The PDK used here is ASAP7 with modified .lib files: the timing, capacitance and power values were changed, while the .lef, .gds and wire RC files are unchanged. All results below are for the modified .lib, and differ from what the original PDK gives.

===== config.mk =====
export PLATFORM = asap7
export DESIGN_NAME = regfile_write_arbiter
export DESIGN_NICKNAME = d
export VERILOG_FILES = /design/src/rtl/sc_pkg.sv /design/src/rtl/regfile_write_arbiter_rr_pick3.sv /design/src/rtl/regfile_write_arbiter.sv
export SDC_FILE = /design/constraint.sdc
export NUM_CORES = 1
export LEC_CHECK = 0
export BC_NLDM_LIB_FILES = /design/modified/asap7sc7p5t_AO_RVT_FF_nldm_211120.lib /design/modified/asap7sc7p5t_INVBUF_RVT_FF_nldm_220122.lib /design/modified/asap7sc7p5t_OA_RVT_FF_nldm_211120.lib /design/modified/asap7sc7p5t_SIMPLE_RVT_FF_nldm_211120.lib /design/modified/asap7sc7p5t_SEQ_RVT_FF_nldm_220123.lib
export BUFFER_PORTS_ARGS = -buffer_cell BUFx2_ASAP7_75t_R
export CAP_MARGIN = 20
export CORE_UTILIZATION = 49
export CORNER = BC
export CTS_CLUSTER_SIZE = 30
export DETAILED_ROUTE_END_ITERATION = 16
export PLACE_DENSITY = 0.79
export SYNTH_ARGS = -nofsm -noshare
export SYNTH_HDL_FRONTEND = slang
export SYNTH_HIERARCHICAL = 1
export SYNTH_MINIMUM_KEEP_SIZE = 0
export SYNTH_SLANG_ARGS = --single-unit
export TNS_END_PERCENT = 20

===== constraint.sdc =====
# times in ps, capacitances in fF
create_clock -name clk -period 220 [get_ports clk]
set_input_delay 11 -clock clk [delete_from_list [all_inputs] [get_ports clk]]
set_output_delay 11 -clock clk [all_outputs]
set_load 10 [all_outputs]

===== src/rtl/sc_pkg.sv =====
// Shared definitions for the register-file write arbiter.
// Requester ids, arbiter state encoding and default widths.
package sc_pkg;

    localparam int DATA_W_D = 8;
    localparam int ADDR_W_D = 3;

    localparam logic [1:0] REQ_ALU  = 2'd0;
    localparam logic [1:0] REQ_LOAD = 2'd1;
    localparam logic [1:0] REQ_DBG  = 2'd2;

    typedef enum logic {
        ARB    = 1'b0,
        LOCKED = 1'b1
    } arb_state_t;

    function automatic logic [1:0] inc3(input logic [1:0] x);
        return (x >= 2'd2) ? 2'd0 : x + 2'd1;
    endfunction

endpackage


===== src/rtl/regfile_write_arbiter_rr_pick3.sv =====
// Combinational round-robin pick among three requesters.
// Search starts at ptr and wraps 0->1->2->0.
module rr_pick3
    import sc_pkg::*;
(
    input  logic [2:0] valid,
    input  logic [1:0] ptr,
    output logic [2:0] grant,
    output logic [1:0] winner
);

    logic [1:0] idx;
    logic       found;

    always_comb begin
        grant  = '0;
        winner = ptr;
        found  = 1'b0;
        idx    = ptr;
        for (int k = 0; k < 3; k++) begin
            if (!found && valid[idx]) begin
                found      = 1'b1;
                winner     = idx;
                grant[idx] = 1'b1;
            end
            idx = inc3(idx);
        end
    end

endmodule


===== src/rtl/regfile_write_arbiter.sv =====
// Round-robin arbiter with bounded lock for the single
// register-file write port; registered write outputs.
module regfile_write_arbiter
    import sc_pkg::*;
#(
    parameter int DATA_W    = DATA_W_D,
    parameter int ADDR_W    = ADDR_W_D,
    parameter int MAX_BURST = 4,
    parameter int ZERO_RO   = 1
) (
    input  logic              clk,
    input  logic              clear,
    input  logic              hold,
    input  logic [2:0]        req_valid,
    input  logic [2:0]        req_lock,
    input  logic [ADDR_W-1:0] req_addr0,
    input  logic [ADDR_W-1:0] req_addr1,
    input  logic [ADDR_W-1:0] req_addr2,
    input  logic [DATA_W-1:0] req_data0,
    input  logic [DATA_W-1:0] req_data1,
    input  logic [DATA_W-1:0] req_data2,
    output logic [2:0]        req_ready,
    output logic              wr_en,
    output logic [ADDR_W-1:0] wr_addr,
    output logic [DATA_W-1:0] wr_data,
    output logic [1:0]        grant_id,
    output logic              locked
);

    localparam logic [3:0] MAX_B = 4'(MAX_BURST);

    arb_state_t  state_q, state_d;
    logic [1:0]  rr_ptr_q, rr_ptr_d;
    logic [1:0]  owner_q, owner_d;
    logic [3:0]  burst_q, burst_d;

    logic [2:0]        pick_grant;
    logic [1:0]        pick_win;
    logic [1:0]        win;
    logic              xfer;
    logic              drop;
    logic [ADDR_W-1:0] sel_addr;
    logic [DATA_W-1:0] sel_data;

    rr_pick3 u_pick (
        .valid  (req_valid),
        .ptr    (rr_ptr_q),
        .grant  (pick_grant),
        .winner (pick_win)
    );

    // clear gates ready so an async reset kills the handshake at once
    always_comb begin
        req_ready = '0;
        win       = pick_win;
        if (state_q == LOCKED)
            win = owner_q;
        if (clear && !hold) begin
            if (state_q == ARB)
                req_ready = pick_grant;
            else if (req_valid[owner_q])
                req_ready = 3'b001 << owner_q;
        end
    end

    assign xfer   = |req_ready;
    assign locked = (state_q == LOCKED);

    always_comb begin
        sel_addr = req_addr2;
        sel_data = req_data2;
        unique case (win)
            REQ_ALU: begin
                sel_addr = req_addr0;
                sel_data = req_data0;
            end
            REQ_LOAD: begin
                sel_addr = req_addr1;
                sel_data = req_data1;
            end
            default: begin
                sel_addr = req_addr2;
                sel_data = req_data2;
            end
        endcase
    end

    assign drop = (ZERO_RO != 0) && (sel_addr == '0);

    always_comb begin
        state_d  = state_q;
        rr_ptr_d = rr_ptr_q;
        owner_d  = owner_q;
        burst_d  = burst_q;
        if (xfer)
            rr_ptr_d = inc3(win);
        unique case (state_q)
            ARB: begin
                if (xfer && req_lock[win]) begin
                    state_d = LOCKED;
                    owner_d = win;
                    burst_d = 4'd1;
                end
            end
            LOCKED: begin
                if (!hold) begin
                    if (!req_valid[owner_q]) begin
                        state_d = ARB;
                    end else begin
                        burst_d = burst_q + 4'd1;
                        if (!req_lock[owner_q] || burst_d == MAX_B)
                            state_d = ARB;
                    end
                end
            end
        endcase
    end

    always_ff @(posedge clk or negedge clear) begin
        if (!clear) begin
            state_q  <= ARB;
            rr_ptr_q <= '0;
            owner_q  <= '0;
            burst_q  <= '0;
            wr_en    <= 1'b0;
            wr_addr  <= '0;
            wr_data  <= '0;
            grant_id <= '0;
        end else begin
            state_q  <= state_d;
            rr_ptr_q <= rr_ptr_d;
            owner_q  <= owner_d;
            burst_q  <= burst_d;
            wr_en    <= xfer && !drop;
            if (xfer && !drop) begin
                wr_addr  <= sel_addr;
                wr_data  <= sel_data;
                grant_id <= win;
            end
        end
    end

endmodule


===== asap7_excerpts/config.mk =====
# From asap7/config.mk (excerpt)
# The design's config.mk overrides what is set with ?=.
export DONT_USE_CELLS          = *x1p*_ASAP7* *xp*_ASAP7*
export DONT_USE_CELLS          += SDF* ICG*
export PLACE_DENSITY ?= 0.60
export MIN_ROUTING_LAYER       ?= M2
export MIN_CLK_ROUTING_LAYER   ?= M4
export MAX_ROUTING_LAYER       ?= M7

===== asap7_excerpts/tech.lef =====
# From asap7/lef/asap7_tech_1x_201209.lef (excerpt)
LAYER M1
  TYPE ROUTING ;
  DIRECTION VERTICAL ;
  PITCH 0.036 ;
  WIDTH 0.018 ;
END M1
LAYER M2
  TYPE ROUTING ;
  DIRECTION HORIZONTAL ;
  WIDTH 0.018 ;
  PITCH 0.045 0.036 ;
END M2
LAYER M3
  TYPE ROUTING ;
  DIRECTION VERTICAL ;
  PITCH 0.036 ;
  WIDTH 0.018 ;
END M3
LAYER M4
  TYPE ROUTING ;
  DIRECTION HORIZONTAL ;
  PITCH 0.048 ;
  WIDTH 0.024 ;
END M4
LAYER M5
  TYPE ROUTING ;
  DIRECTION VERTICAL ;
  PITCH 0.048 ;
  WIDTH 0.024 ;
END M5
LAYER M6
  TYPE ROUTING ;
  DIRECTION HORIZONTAL ;
  PITCH 0.064 ;
  WIDTH 0.032 ;
END M6
LAYER M7
  TYPE ROUTING ;
  DIRECTION VERTICAL ;
  PITCH 0.064 ;
  WIDTH 0.032 ;
  TYPE ROUTING ;
  DIRECTION VERTICAL ;
END M7
# From asap7/lef/asap7sc7p5t_28_R_1x_220121a.lef (excerpt)
SITE asap7sc7p5t
  CLASS CORE ;
  SIZE 0.054 BY 0.270 ;
END asap7sc7p5t

===== asap7_excerpts/setRC.tcl =====
# From asap7/setRC.tcl (excerpt)
# kohm/um and fF/um, for estimates until the routed wires are extracted.
set_layer_rc -layer M2 -resistance 4.62311E-02 -capacitance 1.84542E-01
set_layer_rc -layer M3 -resistance 3.63251E-02 -capacitance 1.53955E-01
set_layer_rc -layer M4 -resistance 2.03083E-02 -capacitance 1.89434E-01
set_layer_rc -layer M5 -resistance 1.93005E-02 -capacitance 1.71593E-01
set_layer_rc -layer M6 -resistance 1.18619E-02 -capacitance 1.76146E-01
set_layer_rc -layer M7 -resistance 1.25311E-02 -capacitance 1.47030E-01
set_wire_rc -signal -resistance 3.23151E-02 -capacitance 1.73323E-01
set_wire_rc -clock -resistance 5.13971E-02 -capacitance 1.44549E-01

===== asap7_excerpts/modified/cells.lib =====
/* modified .lib: these are not the original PDK's values */
/* Excerpt of the modified library that the flow read. Cells: for some kinds of gate, the type with
   the most instances after synthesis of the first run. Some cells of the worst setup path after
   layout of the first run are included. Delay tables are given for some arcs of that path, cut to
   the rows and columns near its slews and loads. Further tables are examples, with their first few
   index points only. All files have the units and conditions of the first. Other cells, attributes
   and tables are omitted. */
/* /design/modified/asap7sc7p5t_AO_RVT_FF_nldm_211120.lib (modified) */
library (asap7sc7p5t_AO_RVT_FF_nldm_211120) {
  delay_model : table_lookup;
  capacitive_load_unit (1,ff);
  leakage_power_unit : "1pW";
  time_unit : "1ps";
  voltage_unit : "1V";
  input_threshold_pct_fall : 50;
  input_threshold_pct_rise : 50;
  nom_voltage : 0.77;
  output_threshold_pct_fall : 50;
  output_threshold_pct_rise : 50;
  slew_lower_threshold_pct_fall : 10;
  slew_lower_threshold_pct_rise : 10;
  slew_upper_threshold_pct_fall : 90;
  slew_upper_threshold_pct_rise : 90;
  lu_table_template (delay_template_7x7_x1) {
    variable_1 : input_net_transition;
    variable_2 : total_output_net_capacitance;
  }
  power_lut_template (power_template_7x7_x1) {
    variable_1 : input_transition_time;
    variable_2 : total_output_net_capacitance;
  }
  cell (AO21x1_ASAP7_75t_R) {
    area : 0.08748;
    leakage_power () {
      value : 48.3889;
    }
    pin (Y) {
      direction : output;
      function : "(A1 * A2) + (B)";
      internal_power () {
        related_pin : "B";
        when : "(!A1 * !A2)";
        rise_power (power_template_7x7_x1) {
          index_1 ("5, 10");
          index_2 ("0.72, 1.44");
          values ( \
            "0.0847028, 0.0886876", \
            "0.0806358, 0.0839147" \
          );
        }
      }
    }
    pin (A1) {
      direction : input;
      capacitance : 0.558007;
      rise_capacitance : 0.558007;
      fall_capacitance : 0.550437;
    }
    pin (A2) {
      direction : input;
      capacitance : 0.570756;
      rise_capacitance : 0.570756;
      fall_capacitance : 0.570601;
    }
    pin (B) {
      direction : input;
      capacitance : 0.571017;
      rise_capacitance : 0.564136;
      fall_capacitance : 0.571017;
    }
  }
  cell (AO21x2_ASAP7_75t_R) {
    area : 0.10206;
    pin (Y) {
      direction : output;
      function : "(A1 * A2) + (B)";
      timing () {
        related_pin : "A1";
        timing_sense : positive_unate;
        timing_type : combinational;
        cell_fall (delay_template_7x7_x1) {
          index_1 ("5, 10");
          index_2 ("5.76, 11.52");
          values ( \
            "14.4367, 18.7772", \
            "15.2892, 19.6348" \
          );
        }
      }
    }
    pin (A1) {
      direction : input;
      capacitance : 0.557672;
      rise_capacitance : 0.557672;
      fall_capacitance : 0.551616;
    }
    pin (A2) {
      direction : input;
      capacitance : 0.572002;
      rise_capacitance : 0.571934;
      fall_capacitance : 0.572002;
    }
    pin (B) {
      direction : input;
      capacitance : 0.57223;
      rise_capacitance : 0.565754;
      fall_capacitance : 0.57223;
    }
  }
}
/* /design/modified/asap7sc7p5t_INVBUF_RVT_FF_nldm_220122.lib (modified) */
library (asap7sc7p5t_INVBUF_RVT_FF_nldm_211120) {
  lu_table_template (delay_template_7x7_x1) {
    variable_1 : input_net_transition;
    variable_2 : total_output_net_capacitance;
  }
  cell (BUFx2_ASAP7_75t_R) {
    area : 0.0729;
    leakage_power () {
      value : 83.4995;
    }
    pin (Y) {
      direction : output;
      function : "A";
    }
    pin (A) {
      direction : input;
      capacitance : 0.577042;
      rise_capacitance : 0.577042;
      fall_capacitance : 0.576706;
    }
  }
  cell (BUFx6f_ASAP7_75t_R) {
    area : 0.1458;
    pin (Y) {
      direction : output;
      function : "A";
      timing () {
        related_pin : "A";
        timing_sense : positive_unate;
        timing_type : combinational;
        cell_rise (delay_template_7x7_x1) {
          index_1 ("5, 10");
          index_2 ("2.88, 5.76");
          values ( \
            "7.26674, 8.37089", \
            "8.29088, 9.38945" \
          );
        }
      }
    }
    pin (A) {
      direction : input;
      capacitance : 1.33316;
      rise_capacitance : 1.33316;
      fall_capacitance : 1.32962;
    }
  }
  cell (INVx1_ASAP7_75t_R) {
    area : 0.04374;
    leakage_power () {
      value : 19.5697;
    }
    pin (Y) {
      direction : output;
      function : "!A";
    }
    pin (A) {
      direction : input;
      capacitance : 0.594833;
      rise_capacitance : 0.5948;
      fall_capacitance : 0.594833;
    }
  }
  cell (INVx4_ASAP7_75t_R) {
    area : 0.08748;
    pin (Y) {
      direction : output;
      function : "!A";
      timing () {
        related_pin : "A";
        timing_sense : negative_unate;
        timing_type : combinational;
        cell_rise (delay_template_7x7_x1) {
          index_1 ("5, 10, 20, 40");
          index_2 ("2.88, 5.76");
          values ( \
            "5.41419, 7.5535", \
            "6.94661, 9.44161", \
            "9.12019, 12.3815", \
            "12.0861, 16.3947" \
          );
        }
      }
    }
    pin (A) {
      direction : input;
      capacitance : 2.25617;
      rise_capacitance : 2.25617;
      fall_capacitance : 2.25296;
    }
  }
}
/* /design/modified/asap7sc7p5t_OA_RVT_FF_nldm_211120.lib (modified) */
library (asap7sc7p5t_OA_RVT_FF_nldm_211120) {
  lu_table_template (delay_template_7x7_x1) {
    variable_1 : input_net_transition;
    variable_2 : total_output_net_capacitance;
  }
  power_lut_template (power_template_7x7_x1) {
    variable_1 : input_transition_time;
    variable_2 : total_output_net_capacitance;
  }
  cell (OA21x2_ASAP7_75t_R) {
    area : 0.10206;
    leakage_power () {
      value : 60.3804;
    }
    pin (Y) {
      direction : output;
      function : "(A1 * B) + (A2 * B)";
      timing () {
        related_pin : "A2";
        timing_sense : positive_unate;
        timing_type : combinational;
        cell_rise (delay_template_7x7_x1) {
          index_1 ("10, 20");
          index_2 ("1.44, 2.88, 5.76");
          values ( \
            "11.117, 12.8182, 15.7435", \
            "12.9436, 14.6403, 17.5669" \
          );
        }
      }
      internal_power () {
        related_pin : "B";
        when : "(!A1 * A2)";
        rise_power (power_template_7x7_x1) {
          index_1 ("5, 10, 20");
          index_2 ("1.44, 2.88, 5.76");
          values ( \
            "0.137082, 0.143426, 0.150495", \
            "0.133357, 0.13928, 0.146725", \
            "0.130354, 0.134593, 0.137204" \
          );
        }
      }
    }
    pin (A1) {
      direction : input;
      capacitance : 0.507053;
      rise_capacitance : 0.500298;
      fall_capacitance : 0.507053;
    }
    pin (A2) {
      direction : input;
      capacitance : 0.531762;
      rise_capacitance : 0.531762;
      fall_capacitance : 0.531705;
    }
    pin (B) {
      direction : input;
      capacitance : 0.521783;
      rise_capacitance : 0.521783;
      fall_capacitance : 0.515987;
    }
  }
}
/* /design/modified/asap7sc7p5t_SIMPLE_RVT_FF_nldm_211120.lib (modified) */
library (asap7sc7p5t_SIMPLE_RVT_FF_nldm_250407) {
  lu_table_template (delay_template_7x7) {
    variable_1 : input_net_transition;
    variable_2 : total_output_net_capacitance;
  }
  cell (AND3x1_ASAP7_75t_R) {
    area : 0.08748;
    cell_leakage_power : 39.979;
    leakage_power () {
      value : 39.979;
    }
    pin (Y) {
      direction : output;
      function : "(A * B * C)";
    }
    pin (A) {
      direction : input;
      capacitance : 0.659855;
      rise_capacitance : 0.658946;
      fall_capacitance : 0.659855;
    }
    pin (B) {
      direction : input;
      capacitance : 0.618571;
      rise_capacitance : 0.618571;
      fall_capacitance : 0.607289;
    }
    pin (C) {
      direction : input;
      capacitance : 0.651871;
      rise_capacitance : 0.651871;
      fall_capacitance : 0.639813;
    }
  }
  cell (AND4x1_ASAP7_75t_R) {
    area : 0.10206;
    pin (Y) {
      direction : output;
      function : "(A * B * C * D)";
      timing () {
        related_pin : "D";
        timing_sense : positive_unate;
        timing_type : combinational;
        cell_fall (delay_template_7x7) {
          index_1 ("5, 10, 20");
          index_2 ("1.44, 2.88");
          values ( \
            "10.316, 12.9678", \
            "11.5742, 14.2332", \
            "13.8453, 16.4988" \
          );
        }
      }
    }
    pin (A) {
      direction : input;
      capacitance : 0.664166;
      rise_capacitance : 0.662952;
      fall_capacitance : 0.664166;
    }
    pin (B) {
      direction : input;
      capacitance : 0.619998;
      rise_capacitance : 0.619998;
      fall_capacitance : 0.609349;
    }
    pin (C) {
      direction : input;
      capacitance : 0.618232;
      rise_capacitance : 0.618232;
      fall_capacitance : 0.606638;
    }
    pin (D) {
      direction : input;
      capacitance : 0.636357;
      rise_capacitance : 0.636357;
      fall_capacitance : 0.624026;
    }
  }
  cell (NAND2x1_ASAP7_75t_R) {
    area : 0.08748;
    cell_leakage_power : 53.3066;
    leakage_power () {
      value : 53.3066;
    }
    pin (Y) {
      direction : output;
      function : "(!A) + (!B)";
    }
    pin (A) {
      direction : input;
      capacitance : 1.10056;
      rise_capacitance : 1.10056;
      fall_capacitance : 1.06622;
    }
    pin (B) {
      direction : input;
      capacitance : 1.10216;
      rise_capacitance : 1.10052;
      fall_capacitance : 1.10216;
    }
  }
  cell (NAND2x2_ASAP7_75t_R) {
    area : 0.1458;
    pin (Y) {
      direction : output;
      function : "(!A) + (!B)";
      timing () {
        related_pin : "B";
        timing_sense : negative_unate;
        timing_type : combinational;
        cell_fall (delay_template_7x7) {
          index_1 ("5, 10");
          index_2 ("1.44, 2.88, 5.76, 11.52");
          values ( \
            "3.22143, 4.17928, 6.02665, 9.66847", \
            "3.92881, 5.0764, 6.95869, 10.6094" \
          );
        }
      }
    }
    pin (A) {
      direction : input;
      capacitance : 2.14107;
      rise_capacitance : 2.14107;
      fall_capacitance : 2.07691;
    }
    pin (B) {
      direction : input;
      capacitance : 2.2662;
      rise_capacitance : 2.26231;
      fall_capacitance : 2.2662;
    }
  }
  cell (NOR2x1_ASAP7_75t_R) {
    area : 0.08748;
    cell_leakage_power : 35.7809;
    leakage_power () {
      value : 35.7809;
    }
    pin (Y) {
      direction : output;
      function : "(!A * !B)";
      timing () {
        related_pin : "A";
        timing_sense : negative_unate;
        timing_type : combinational;
        cell_rise (delay_template_7x7) {
          index_1 ("5, 10, 20");
          index_2 ("0.72, 1.44");
          values ( \
            "7.89409, 10.0919", \
            "9.31204, 11.58", \
            "11.1388, 13.8429" \
          );
        }
      }
    }
    pin (A) {
      direction : input;
      capacitance : 1.30733;
      rise_capacitance : 1.2633;
      fall_capacitance : 1.30733;
    }
    pin (B) {
      direction : input;
      capacitance : 1.32503;
      rise_capacitance : 1.32503;
      fall_capacitance : 1.32268;
    }
  }
  cell (OR2x2_ASAP7_75t_R) {
    area : 0.08748;
    cell_leakage_power : 61.9434;
    leakage_power () {
      value : 61.9434;
    }
    pin (Y) {
      direction : output;
      function : "(A) + (B)";
    }
    pin (A) {
      direction : input;
      capacitance : 0.62579;
      rise_capacitance : 0.612047;
      fall_capacitance : 0.62579;
    }
    pin (B) {
      direction : input;
      capacitance : 0.623526;
      rise_capacitance : 0.623526;
      fall_capacitance : 0.622903;
    }
  }
  cell (OR3x1_ASAP7_75t_R) {
    area : 0.08748;
    pin (Y) {
      direction : output;
      function : "(A) + (B) + (C)";
      timing () {
        related_pin : "A";
        timing_sense : positive_unate;
        timing_type : combinational;
        cell_fall (delay_template_7x7) {
          index_1 ("5, 10, 20");
          index_2 ("1.44, 2.88, 5.76");
          values ( \
            "15.8339, 19.1088, 24.796", \
            "16.7748, 20.0547, 25.7452", \
            "18.9664, 22.2465, 27.9394" \
          );
        }
      }
    }
    pin (A) {
      direction : input;
      capacitance : 0.712528;
      rise_capacitance : 0.712528;
      fall_capacitance : 0.711189;
    }
    pin (B) {
      direction : input;
      capacitance : 0.668374;
      rise_capacitance : 0.655591;
      fall_capacitance : 0.668374;
    }
    pin (C) {
      direction : input;
      capacitance : 0.704432;
      rise_capacitance : 0.690148;
      fall_capacitance : 0.704432;
    }
  }
  cell (TIEHIx1_ASAP7_75t_R) {
    area : 0.04374;
    cell_leakage_power : 0.778361;
    leakage_power () {
      value : 0.778361;
    }
    pin (H) {
      direction : output;
      function : "1";
    }
  }
}
/* /design/modified/asap7sc7p5t_SEQ_RVT_FF_nldm_220123.lib (modified) */
library (asap7sc7p5t_SEQ_RVT_FF_nldm_220123) {
  lu_table_template (delay_template_7x7) {
    variable_1 : input_net_transition;
    variable_2 : total_output_net_capacitance;
  }
  power_lut_template (passive_power_template_7x1) {
    variable_1 : input_transition_time;
  }
  cell (DFFASRHQNx1_ASAP7_75t_R) {
    area : 0.37908;
    leakage_power () {
      value : 114.403;
    }
    pin (QN) {
      direction : output;
      function : "IQN";
      timing () {
        related_pin : "CLK";
        timing_sense : non_unate;
        timing_type : rising_edge;
        cell_fall (delay_template_7x7) {
          index_1 ("5, 10, 20");
          index_2 ("0.72, 1.44, 2.88");
          values ( \
            "41.6355, 46.1024, 53.3025", \
            "43.3822, 47.8548, 55.0557", \
            "46.5768, 51.0422, 58.253" \
          );
        }
      }
    }
    pin (CLK) {
      direction : input;
      capacitance : 0.573593;
      rise_capacitance : 0.573593;
      fall_capacitance : 0.573372;
      internal_power () {
        when : "(!D * !RESETN * !SETN * !QN)";
        rise_power (passive_power_template_7x1) {
          index_1 ("5, 10, 20");
          values ( \
            "0.250875, 0.247245, 0.243729" \
          );
        }
      }
    }
    pin (D) {
      direction : input;
      capacitance : 0.710709;
      rise_capacitance : 0.710709;
      fall_capacitance : 0.707383;
    }
    pin (RESETN) {
      direction : input;
      capacitance : 0.915316;
      rise_capacitance : 0.915316;
      fall_capacitance : 0.912345;
    }
    pin (SETN) {
      direction : input;
      capacitance : 1.32748;
      rise_capacitance : 1.32481;
      fall_capacitance : 1.32748;
    }
    ff (IQN,IQNN) {
      clear : "!SETN";
      clocked_on : "CLK";
      next_state : "!D";
      preset : "!RESETN";
    }
  }
}

The following results are with the modified .lib, not the original.
; ---- Cells and area after synthesis of the first run, for the excerpt's cell types
[synth_cell_usage]
columns = cell_type, n, total_area_um2
row1 = INVx1, 31, 1.356
row2 = AO21x1, 30, 2.624
row3 = DFFASRHQNx1, 23, 8.719
row4 = AND3x1, 18, 1.575
row5 = OA21x2, 16, 1.633
row6 = OR2x2, 12, 1.050
row7 = NAND2x1, 11, 0.962
row8 = BUFx2, 7, 0.510
row9 = OR3x1, 4, 0.350
row10 = NAND2x2, 3, 0.437
row11 = BUFx6f, 2, 0.292
row12 = AND4x1, 2, 0.204
row13 = INVx4, 2, 0.175
row14 = NOR2x1, 2, 0.175
row15 = AO21x2, 1, 0.102
row16 = TIEHIx1, 1, 0.044
row17 = other types (19), 62, 7.684
row18 = all cells, 227, 27.892

; ---- Cell delays on the worst setup path of the routed design of the first run
; Extracted parasitics: loads include the wires, and delays are computed at the effective capacitance, not at the whole load.
[layout_path_start]
path_kind = register to register
launch_clock_arrival_ps = 22.9
[layout_path_arcs]
columns = cell_type, arc, edges, wire_delay_in_ps, input_transition_ps, fanout, load_fF, arc_delay_ps, t_out_ps
row1 = DFFASRHQNx1, CLK to QN, rise to fall, 0.0, 19.4, 2, 2.04, 53.8, 76.7
row2 = INVx2, A to Y, fall to rise, 0.2, 26.1, 2, 3.42, 14.3, 91.2
row3 = INVx4, A to Y, rise to fall, 0.5, 18.4, 2, 1.33, 5.9, 97.6
row4 = OA211x2, C to Y, fall to fall, 0.1, 6.5, 1, 0.76, 17.6, 115.2
row5 = OR3x2, A to Y, fall to fall, 0.1, 6.3, 2, 3.21, 20.3, 135.6
row6 = NAND2x2, A to Y, fall to rise, 0.2, 11.5, 2, 2.68, 7.1, 142.9
row7 = BUFx6f, A to Y, rise to rise, 0.3, 9.9, 3, 4.00, 8.6, 151.7
row8 = NAND2x2, B to Y, rise to fall, 0.4, 5.1, 5, 4.29, 4.9, 157.1
row9 = OR3x1, A to Y, fall to fall, 0.3, 9.9, 2, 1.63, 17.1, 174.5
row10 = AND4x1, D to Y, fall to fall, 0.1, 10.2, 2, 2.04, 12.7, 187.3
row11 = AO21x2, A1 to Y, fall to fall, 0.1, 9.6, 5, 7.75, 16.0, 203.4
row12 = INVx4, A to Y, fall to rise, 1.6, 16.0, 5, 3.63, 9.0, 213.9
row13 = OA21x2, A2 to Y, rise to rise, 0.2, 10.9, 1, 0.83, 10.5, 224.7
[layout_path_end]
arrival_ps = 224.7
required_time_ps = 229.1
slack_ps = 4.3

The following results are with the modified .lib, not the original.
==> run summary, run 1 <==
In the post-synthesis netlist, the biggest area contributors are DFFASRHQNx1_ASAP7_75t_R 31%, AO21x1_ASAP7_75t_R 9.4%, OA21x2_ASAP7_75t_R 5.9%. Counting cells, the worst reg-to-reg path comes to 12. In this run, CTS created clock tree buffers numbering 3. In the layout the commonest cells are 68 x BUFx2_ASAP7_75t_R, 30 x AO21x1_ASAP7_75t_R, 29 x INVx1_ASAP7_75t_R, 23 x DFFASRHQNx1_ASAP7_75t_R, 23 x TIEHIx1_ASAP7_75t_R. Summing all placed instances gives a cell area of 34.6 µm². The average instance in the mapped netlist occupies 0.123 µm².

The clock net sink count came out at 23. Worst min-delay path category: input pin to flop. In the synthesized netlist, the number of instances is 227.

Dividing the detail-routed wire length by the instance count gives 1.52 µm. The logs give 4.32 ps for the worst-case setup margin in the final layout and 0.313 for the sequential share of the synthesized area. Class of the most critical setup path: flop to flop. The minimum clock period after layout came out at 216 ps. In this run the core area contains 27 standard-cell rows.

The slew of the pin with the lowest slew margin was 57.5 ps. The tools report the count of warnings emitted by yosys as 33. TritonCTS built the clock tree. The area share of fa/ha/maj cells after synthesis is 0, and the cell depth of the worst min-delay path is 4. The finished cells cover 36.5 µm². The global routing M4 resource utilization was 0.0225; the M3 global-route usage was 0.145. The number of pins exceeding their max-slew limit in the final report came out at 0. The total global routing track utilization is 0.0784.

The antenna diode count was 0; the number of iterations in the first detailed-routing pass was 4. M2 is the most crowded layer. Across the run, the number of max-cap violations was 0. Endpoint of the worst hold-timing path: wr_data[7]$_DFFE_PN0P_.

The floorplan step defined a die boundary enclosing 91.1 µm². The main combinational cell family by area after synthesis was compound AO/OA/AOI/OAI gates. The tools report the reg-to-reg endpoint as wr_addr[2]$_DFFE_PN0P_. The first-pass GRT wire length was 934 µm; the highest achievable clock rate was 4.64 GHz. The compound-gate portion of the synthesized area is 0.362. Library cell with the largest summed area after synthesis: DFFASRHQNx1_ASAP7_75t_R. The clock transition at the register clock pins on the worst setup and hold paths after CTS is 19 ps. For the final database, setup skew stands at 1.94 ps.

For the number of top-level pins, the log shows 60. The routed wire length is 576 µm. The total area inside the core boundary comes to 54.7 µm².

The startpoint identified for the worst hold timing path is req_data2[7]. In this run the tool buffered the top-level ports with 59 buffer cells. At the placement stage, the worst setup path has a slack of 1.87 ps.

Fill cells in the final layout number 316. Fraction of layout cells with a size suffix above 1: 0.482. The tools report the starting utilization of the core area as 0.510.

Power density of the placed cells: 38400 nW/µm². Entering global routing, the biggest net connects 24 pins. The worst setup path is captured at a flop. The area share of and/or/nand/nor cells after synthesis works out to 0.221. After detailed routing, the number of vias per cell comes to 6.27. In this run the critical register-to-register path is launched from rr_ptr_q[1]$_DFFE_PN0P_. The static leakage power is 13.7 nW, and the area added between synthesis and finish is 30.7%.

The placer's final routability congestion estimate is 0.546. The run gives 2195 as the via count of the first global-routing pass. Clock latency on the worst-skew pair, taken at its later pin, is 23 ps. The largest driver fanout on the critical path is 5. The tools report the required arrival time at the worst endpoint as 229 ps. The logs give 35 for the count of unique library cells instantiated by Yosys and 0 for the remaining antenna violation count. CTS placed an instance of BUFx2_ASAP7_75t_R at the clock tree root. Summed over all nets, the half-perimeter wirelength after detailed placement is 456 µm.

The flow ran to the end, and the final reports show no timing, DRC or antenna violations. In the routed design, unresolved DRC markers number 0. The run gives 0 as the aggregate global routing overflow. The run gives 0.820 as the relative slew slack. The tools report the startpoint type of the worst setup path as a flop.

The number of hold-slack violations in the final timing report is 0, and the number of register bits inferred by synthesis is 23. Final layout net count: 369. The proportion of synthesized flip-flops having asynchronous set or reset works out to 1.00. VDD sags by at most 0.00836 V.

Counting tap cells, the placed design contains a total of 360 instances. Leading cell type in the layout, fill and taps excluded: BUFx2_ASAP7_75t_R. The most instantiated flip-flop cell in the synthesis netlist was DFFASRHQNx1_ASAP7_75t_R.

The parity-gate share of the synthesized area counting xor and xnor cells is 0, and the post-synth design cell area is 27.9 µm². The vias after detailed routing is 2383, and the overall die width is 9.54 µm. The post-route clock period utilization was 0.980. The die height was 9.54 µm; the area of the multi-input gates was 16.4 µm². Setup violations remaining at the end of the flow were counted as 0.

The setup slack of the most critical reg-to-reg path came out at 4 ps. The area share of the leading cell type in the synthesized netlist was 0.313; the data arrival time at the worst-slack endpoint was 225 ps. The sequential cells in the finished layout cover a total of 8.72 µm². After the flow finishes, the layout carries non-filler instances totaling 380. The M2 layer usage reported by global route was 0.182. The clock passes through at most 2 buffers. The first routing iteration left 75 violations. The maximum level of the CTS H-tree is 1.
-- final cells by class --
cell class | count | area share
Multi-Input combinational cell | 154 | 0.449
Sequential cell | 23 | 0.239
Timing Repair Buffer | 85 | 0.182
Inverter | 36 | 0.0480
Tap cell | 54 | 0.0432
Tie cell | 23 | 0.0276
Clock buffer | 4 | 0.00800
Timing Repair inverter | 1 | 0.00240
-- routing by layer --
layer,routed length (µm),vias up
M2,213,1230
M1,-,963
M5,35,0
M3,266,152
M4,61,38
M6,0,0
M7,0,-
-- registers in the layout, indices dropped and copies added (netlist names) --
signal and flops:
burst_q 4, grant_id 2, locked 1, owner_q 2, rr_ptr_q 2, wr_addr 3, wr_data 8, wr_en 1
-- worst max-delay path, cell delays in order, from the launching register on --
cell,delay [ps]
DFFASRHQNx1_ASAP7_75t_R,54
INVx2_ASAP7_75t_R,14
INVx4_ASAP7_75t_R,6
OA211x2_ASAP7_75t_R,18
OR3x2_ASAP7_75t_R,20
NAND2x2_ASAP7_75t_R,7
BUFx6f_ASAP7_75t_R,9
NAND2x2_ASAP7_75t_R,5
OR3x1_ASAP7_75t_R,17
AND4x1_ASAP7_75t_R,13
AO21x2_ASAP7_75t_R,16
INVx4_ASAP7_75t_R,9
OA21x2_ASAP7_75t_R,11
-- where the power goes --
part	internal (W)	leakage, nW	total [W]	switching [W]
clock	0.0000236	0.167	0.0000736	0.0000499
sequential	0.000202	1.62	0.000245	0.0000424
combinational	0.000405	12.0	0.00108	0.000677
-- through the flow --
stage	total power, W	util	hold slack [ps]	TNS [ps]
CTS	0.00133	0.644	0.632	0
floorplan	0.00109	-	-8.27	0
finish	0.00140	0.666	1.54	0
global route	0.00146	0.666	1.23	-10.4
detailed placement	0.00125	0.631	11.1	0
global placement	0.00124	0.631	10.7	0
-- Yosys cell counts (2+ instances only) --
master and n:
NAND2x2_ASAP7_75t_R 3, OAI21x1_ASAP7_75t_R 6, OR3x1_ASAP7_75t_R 4, NAND2x1_ASAP7_75t_R 11
NOR2x1_ASAP7_75t_R 2, AO221x1_ASAP7_75t_R 8, OA211x2_ASAP7_75t_R 8, INVx1_ASAP7_75t_R 31
AOI211x1_ASAP7_75t_R 5, BUFx2_ASAP7_75t_R 7, AO211x2_ASAP7_75t_R 2, OAI22x1_ASAP7_75t_R 2
AND3x1_ASAP7_75t_R 18, AOI21x1_ASAP7_75t_R 3, BUFx3_ASAP7_75t_R 4, INVx4_ASAP7_75t_R 2
AO21x1_ASAP7_75t_R 30, OR2x2_ASAP7_75t_R 12, BUFx6f_ASAP7_75t_R 2, OA21x2_ASAP7_75t_R 16
AO22x1_ASAP7_75t_R 2, AND2x2_ASAP7_75t_R 12, DFFASRHQNx1_ASAP7_75t_R 23, AND4x1_ASAP7_75t_R 2
INVx2_ASAP7_75t_R 2
-- worst max-delay path by stage --
stage | depth (start not counted) | startpoint | slack [ps] | endpoint
after detailed placement | 12 | rr_ptr_q[1]$_DFFE_PN0P_ | 2 | wr_data[4]$_DFFE_PN0P_
final | 12 | rr_ptr_q[1]$_DFFE_PN0P_ | 4 | wr_addr[2]$_DFFE_PN0P_
after global routing | 12 | rr_ptr_q[1]$_DFFE_PN0P_ | -2 | wr_data[3]$_DFFE_PN0P_
after floorplan | 11 | rr_ptr_q[1]$_DFFE_PN0P_ | 0.7 | wr_data[2]$_DFFE_PN0P_
after CTS | 12 | rr_ptr_q[1]$_DFFE_PN0P_ | 0.9 | wr_data[4]$_DFFE_PN0P_
after global placement | 12 | rr_ptr_q[1]$_DFFE_PN0P_ | 6 | wr_data[3]$_DFFE_PN0P_
-- repair_timing --
action                                 CTS  global route
setup endpoints to repair                8             9
gates resized for setup                  0             9
hold buffers                             4             1
cloned                                   0             1
endpoints found under the hold margin   24             1
setup buffers                            1             9
pin swaps                                0             6
-- kinds of logic (layout without fill, tap and decap cells) --
kind of cell	after synthesis	in the layout
AOI/OAI and AO/OA	87	87
and+or+nand+nor	67	67
buffers and inverters	49	126
DFF	23	23
other	1	23
Power figures use the tool's default switching activity.
==> inputs of run 2 (changes only) <==
- REMOVE_ABC_BUFFERS: unset -> 1
The following results are with the modified .lib, not the original.
==> run 2 against run 1 <==
Compared with the run above: worst hold slack lost 0.43 ps; count of clock-buffer cells in the layout shrank 1; critical path depth is the same; first-iteration DRC count grew 15%.
==> run summary, run 2 (synthesized netlist as in run 1, its figures left out) <==
The worst setup path is captured at a flop. The logs give 362 for the cell count after placement and 2 for the deepest clock path buffer count. For the setup TNS, the log shows 0 ps. The tools report the relative slew slack as 0.837. The clock transition at the register clock pins on the worst setup and hold paths after CTS was 22 ps. The required arrival time at the worst endpoint was 230 ps. Post-route clock period utilization: 0.984. The critical path in this run is classified as flop to flop.

The HPWL after detailed placement is 504 µm. The number of cell instances on the worst register-to-register path was 12; the die area was 91.1 µm². The final route contains 2476 vias.

The tools report the clock insertion delay at the later pin of the skew report as 25 ps. The setup check on the worst reg-to-reg path leaves a slack of 3 ps. Setup slack closes at 3.44 ps. The number of inserted filler cells in the final layout is 335. The number of pins exceeding their max-slew limit in the final report is 0. The first global-routing pass estimated 1000 µm of wire.

For the finished layout, the period the worst path requires is 217 ps. The number of CTS-inserted buffers was 3; the data arrival time at the worst-slack endpoint was 226 ps. Total global routing track utilization: 0.0868. The die height is 9.54 µm, and the number of top-level pins is 60.

Along the worst path, the maximum fanout reaches 11. The worst clock skew was 3.14 ps. Once detail routing completed, the nets flagged for antenna violations numbered 0. The library cells used most frequently in the layout, excluding fill and tap cells, are 73 x BUFx2_ASAP7_75t_R, 30 x AO21x1_ASAP7_75t_R, 29 x INVx1_ASAP7_75t_R, 23 x DFFASRHQNx1_ASAP7_75t_R, 23 x TIEHIx1_ASAP7_75t_R. The final layout net count was 372; the area added between synthesis and finish was 31.3%. On the worst path, the slowest cell contributes a delay of 54 ps. The highest achievable clock rate is 4.62 GHz. The number of hold-slack violations in the final timing report was 0. For the worst slack after detailed placement, the log shows 0.563 ps. The global routing M4 resource utilization was 0.0266. Worst min-delay path category: input pin to asynchronous set/reset pin. The run gives 2475 as the via count of the first global-routing pass. The register with the most flip-flops in the layout has 8 of them. For the M3 global-route usage, the log shows 0.191.

Power density of the placed cells: 38200 nW/µm². At the pin with the least slew margin, the transition time is 52.3 ps. The tools report the critical path launch point as rr_ptr_q[1]$_DFFE_PN0P_.

The tools report the area of the multi-input gates as 16.3 µm². The initialized floorplan defines 27 standard-cell rows. The number of iterations in the first detailed-routing pass is 3, and the count of port buffers added during placement is 59. The analysis attributes to cell leakage a power of 13.8 nW. Setup violations remaining at the end of the flow were counted as 0. The leading cell type in the layout, fill and taps excluded is BUFx2_ASAP7_75t_R.

On the critical path, the stage with the largest delay is an instance of DFFASRHQNx1_ASAP7_75t_R. The first routing iteration left 86 violations. The fraction of layout cells with a size suffix above 1 is 0.480. Summing all flip-flop and latch instances after layout gives 8.72 µm².

The run gives 0.166 as the M2 layer usage reported by global route. Detail-routed via count per cell: 6.46. The largest registers in the layout are wr_data: 8 flops, burst_q: 4 flops, wr_addr: 3 flops. Traced cell by cell, the critical path runs through INVx2 > INVx4 > OA211x2 > OR3x2 > NAND2x1 > BUFx6f > NAND2x2 > BUFx6f > AO211x2 > OA211x2 > OA22x2 > OAI22x1. The run gives 54.7 µm² as the floorplan core area. The run finished with clean final reports.

The clock net in this run drives a total of 23 sinks. The number of antenna diodes in the final layout is 0. The maximum level of the CTS H-tree was 1.

The layer flagged by global routing as most heavily used is M3. The placer's final routability congestion estimate was 0.537; the remaining routing DRC violations was 0. Setup repair after global routing could not meet its margin everywhere. TritonCTS built the clock tree. The tools report the beginning of the worst register-to-register path as rr_ptr_q[1]$_DFFE_PN0P_.

The tools report the starting utilization of the core area as 0.510. Overall power after layout: 0.00140 W. The routed wire length came out at 654 µm. After detailed routing, the average wire length per cell comes to 1.71 µm. The overall die width works out to 9.54 µm. The utilization after layout is 0.669, and the non-filler instance count after layout is 383. The number of maximum-capacitance violations is 0.

Startpoint type of the worst setup path: a flop. Counting flops per register, the top entry is wr_data. The pin count of the biggest net entering global routing was 24; the maximum vdd ir drop was 0.00861 V.

Global routing finished with a remaining overflow of 0. The tree is rooted in a BUFx2_ASAP7_75t_R.
## run 2: cell types whose count changed in the layout (fill, tap and decap cells not counted), sizes merged
cell  previous run  this run
BUF             89        91
INV             37        38
## run 2: per-layer routing
metal | wire length [µm] | up-vias
M7 | 0 | -
M6 | 0 | 0
M5 | 46 | 0
M4 | 55 | 54
M3 | 350 | 147
M2 | 201 | 1306
M1 | - | 969
## run 2: path summary, 6_finish.rpt
path                                           endpoint
min in group clk                 wr_addr[0]$_DFFE_PN0P_
worst min-delay path             wr_data[4]$_DFFE_PN0P_
max in group asynchronous        burst_q[2]$_DFFE_PN0P_
worst min register to register  grant_id[1]$_DFFE_PN0P_
worst max register to register   burst_q[2]$_DFFE_PN0P_
worst max-delay path             burst_q[2]$_DFFE_PN0P_
## run 2: what timing repair did
item                                    CTS  global route
pin swaps                                 0             4
gates resized for setup                   1             6
endpoints found under the hold margin    31             2
cloned                                    0             1
setup buffers                             1             4
endpoints found under the setup margin    9            11
hold buffers                              9             2
## run 2: power by group
part           internal [W]  total (W)  switching (W)  leakage [nW]
clock network     0.0000199  0.0000767      0.0000567         0.155
logic              0.000395    0.00107       0.000673          12.0
registers          0.000202   0.000256      0.0000539          1.62
total              0.000617    0.00140       0.000783          13.8
## run 2: cell type report
cell class / count / share of cell area
clock buffer: 3 / 0.00597
clock inverter: 1 / 0.00199
inverter: 36 / 0.0482
multi-input combinational: 154 / 0.444
sequential: 23 / 0.238
tap: 54 / 0.0430
tie: 23 / 0.0275
timing repair buffer: 88 / 0.189
timing repair inverter: 1 / 0.00199
## run 2: per-stage QoR
stage / hold WS (ps) / instance area, µm²
final: 1.12 / 36.6
after global routing: 2.46 / 36.6
after CTS: 0.156 / 35.9
after detailed placement: 19.4 / 34.8
after global placement: 19.6 / 34.8
after floorplan: -8.27 / 27.7
## run 2: worst max-delay path: cells and delay by family, from the launching register on
kind                   cells  cell delay, ps
buffers and inverters      4              40
AO/OA/AOI/OAI              5              71
flip-flops                 1              54
AND/OR/NAND/NOR            3              32
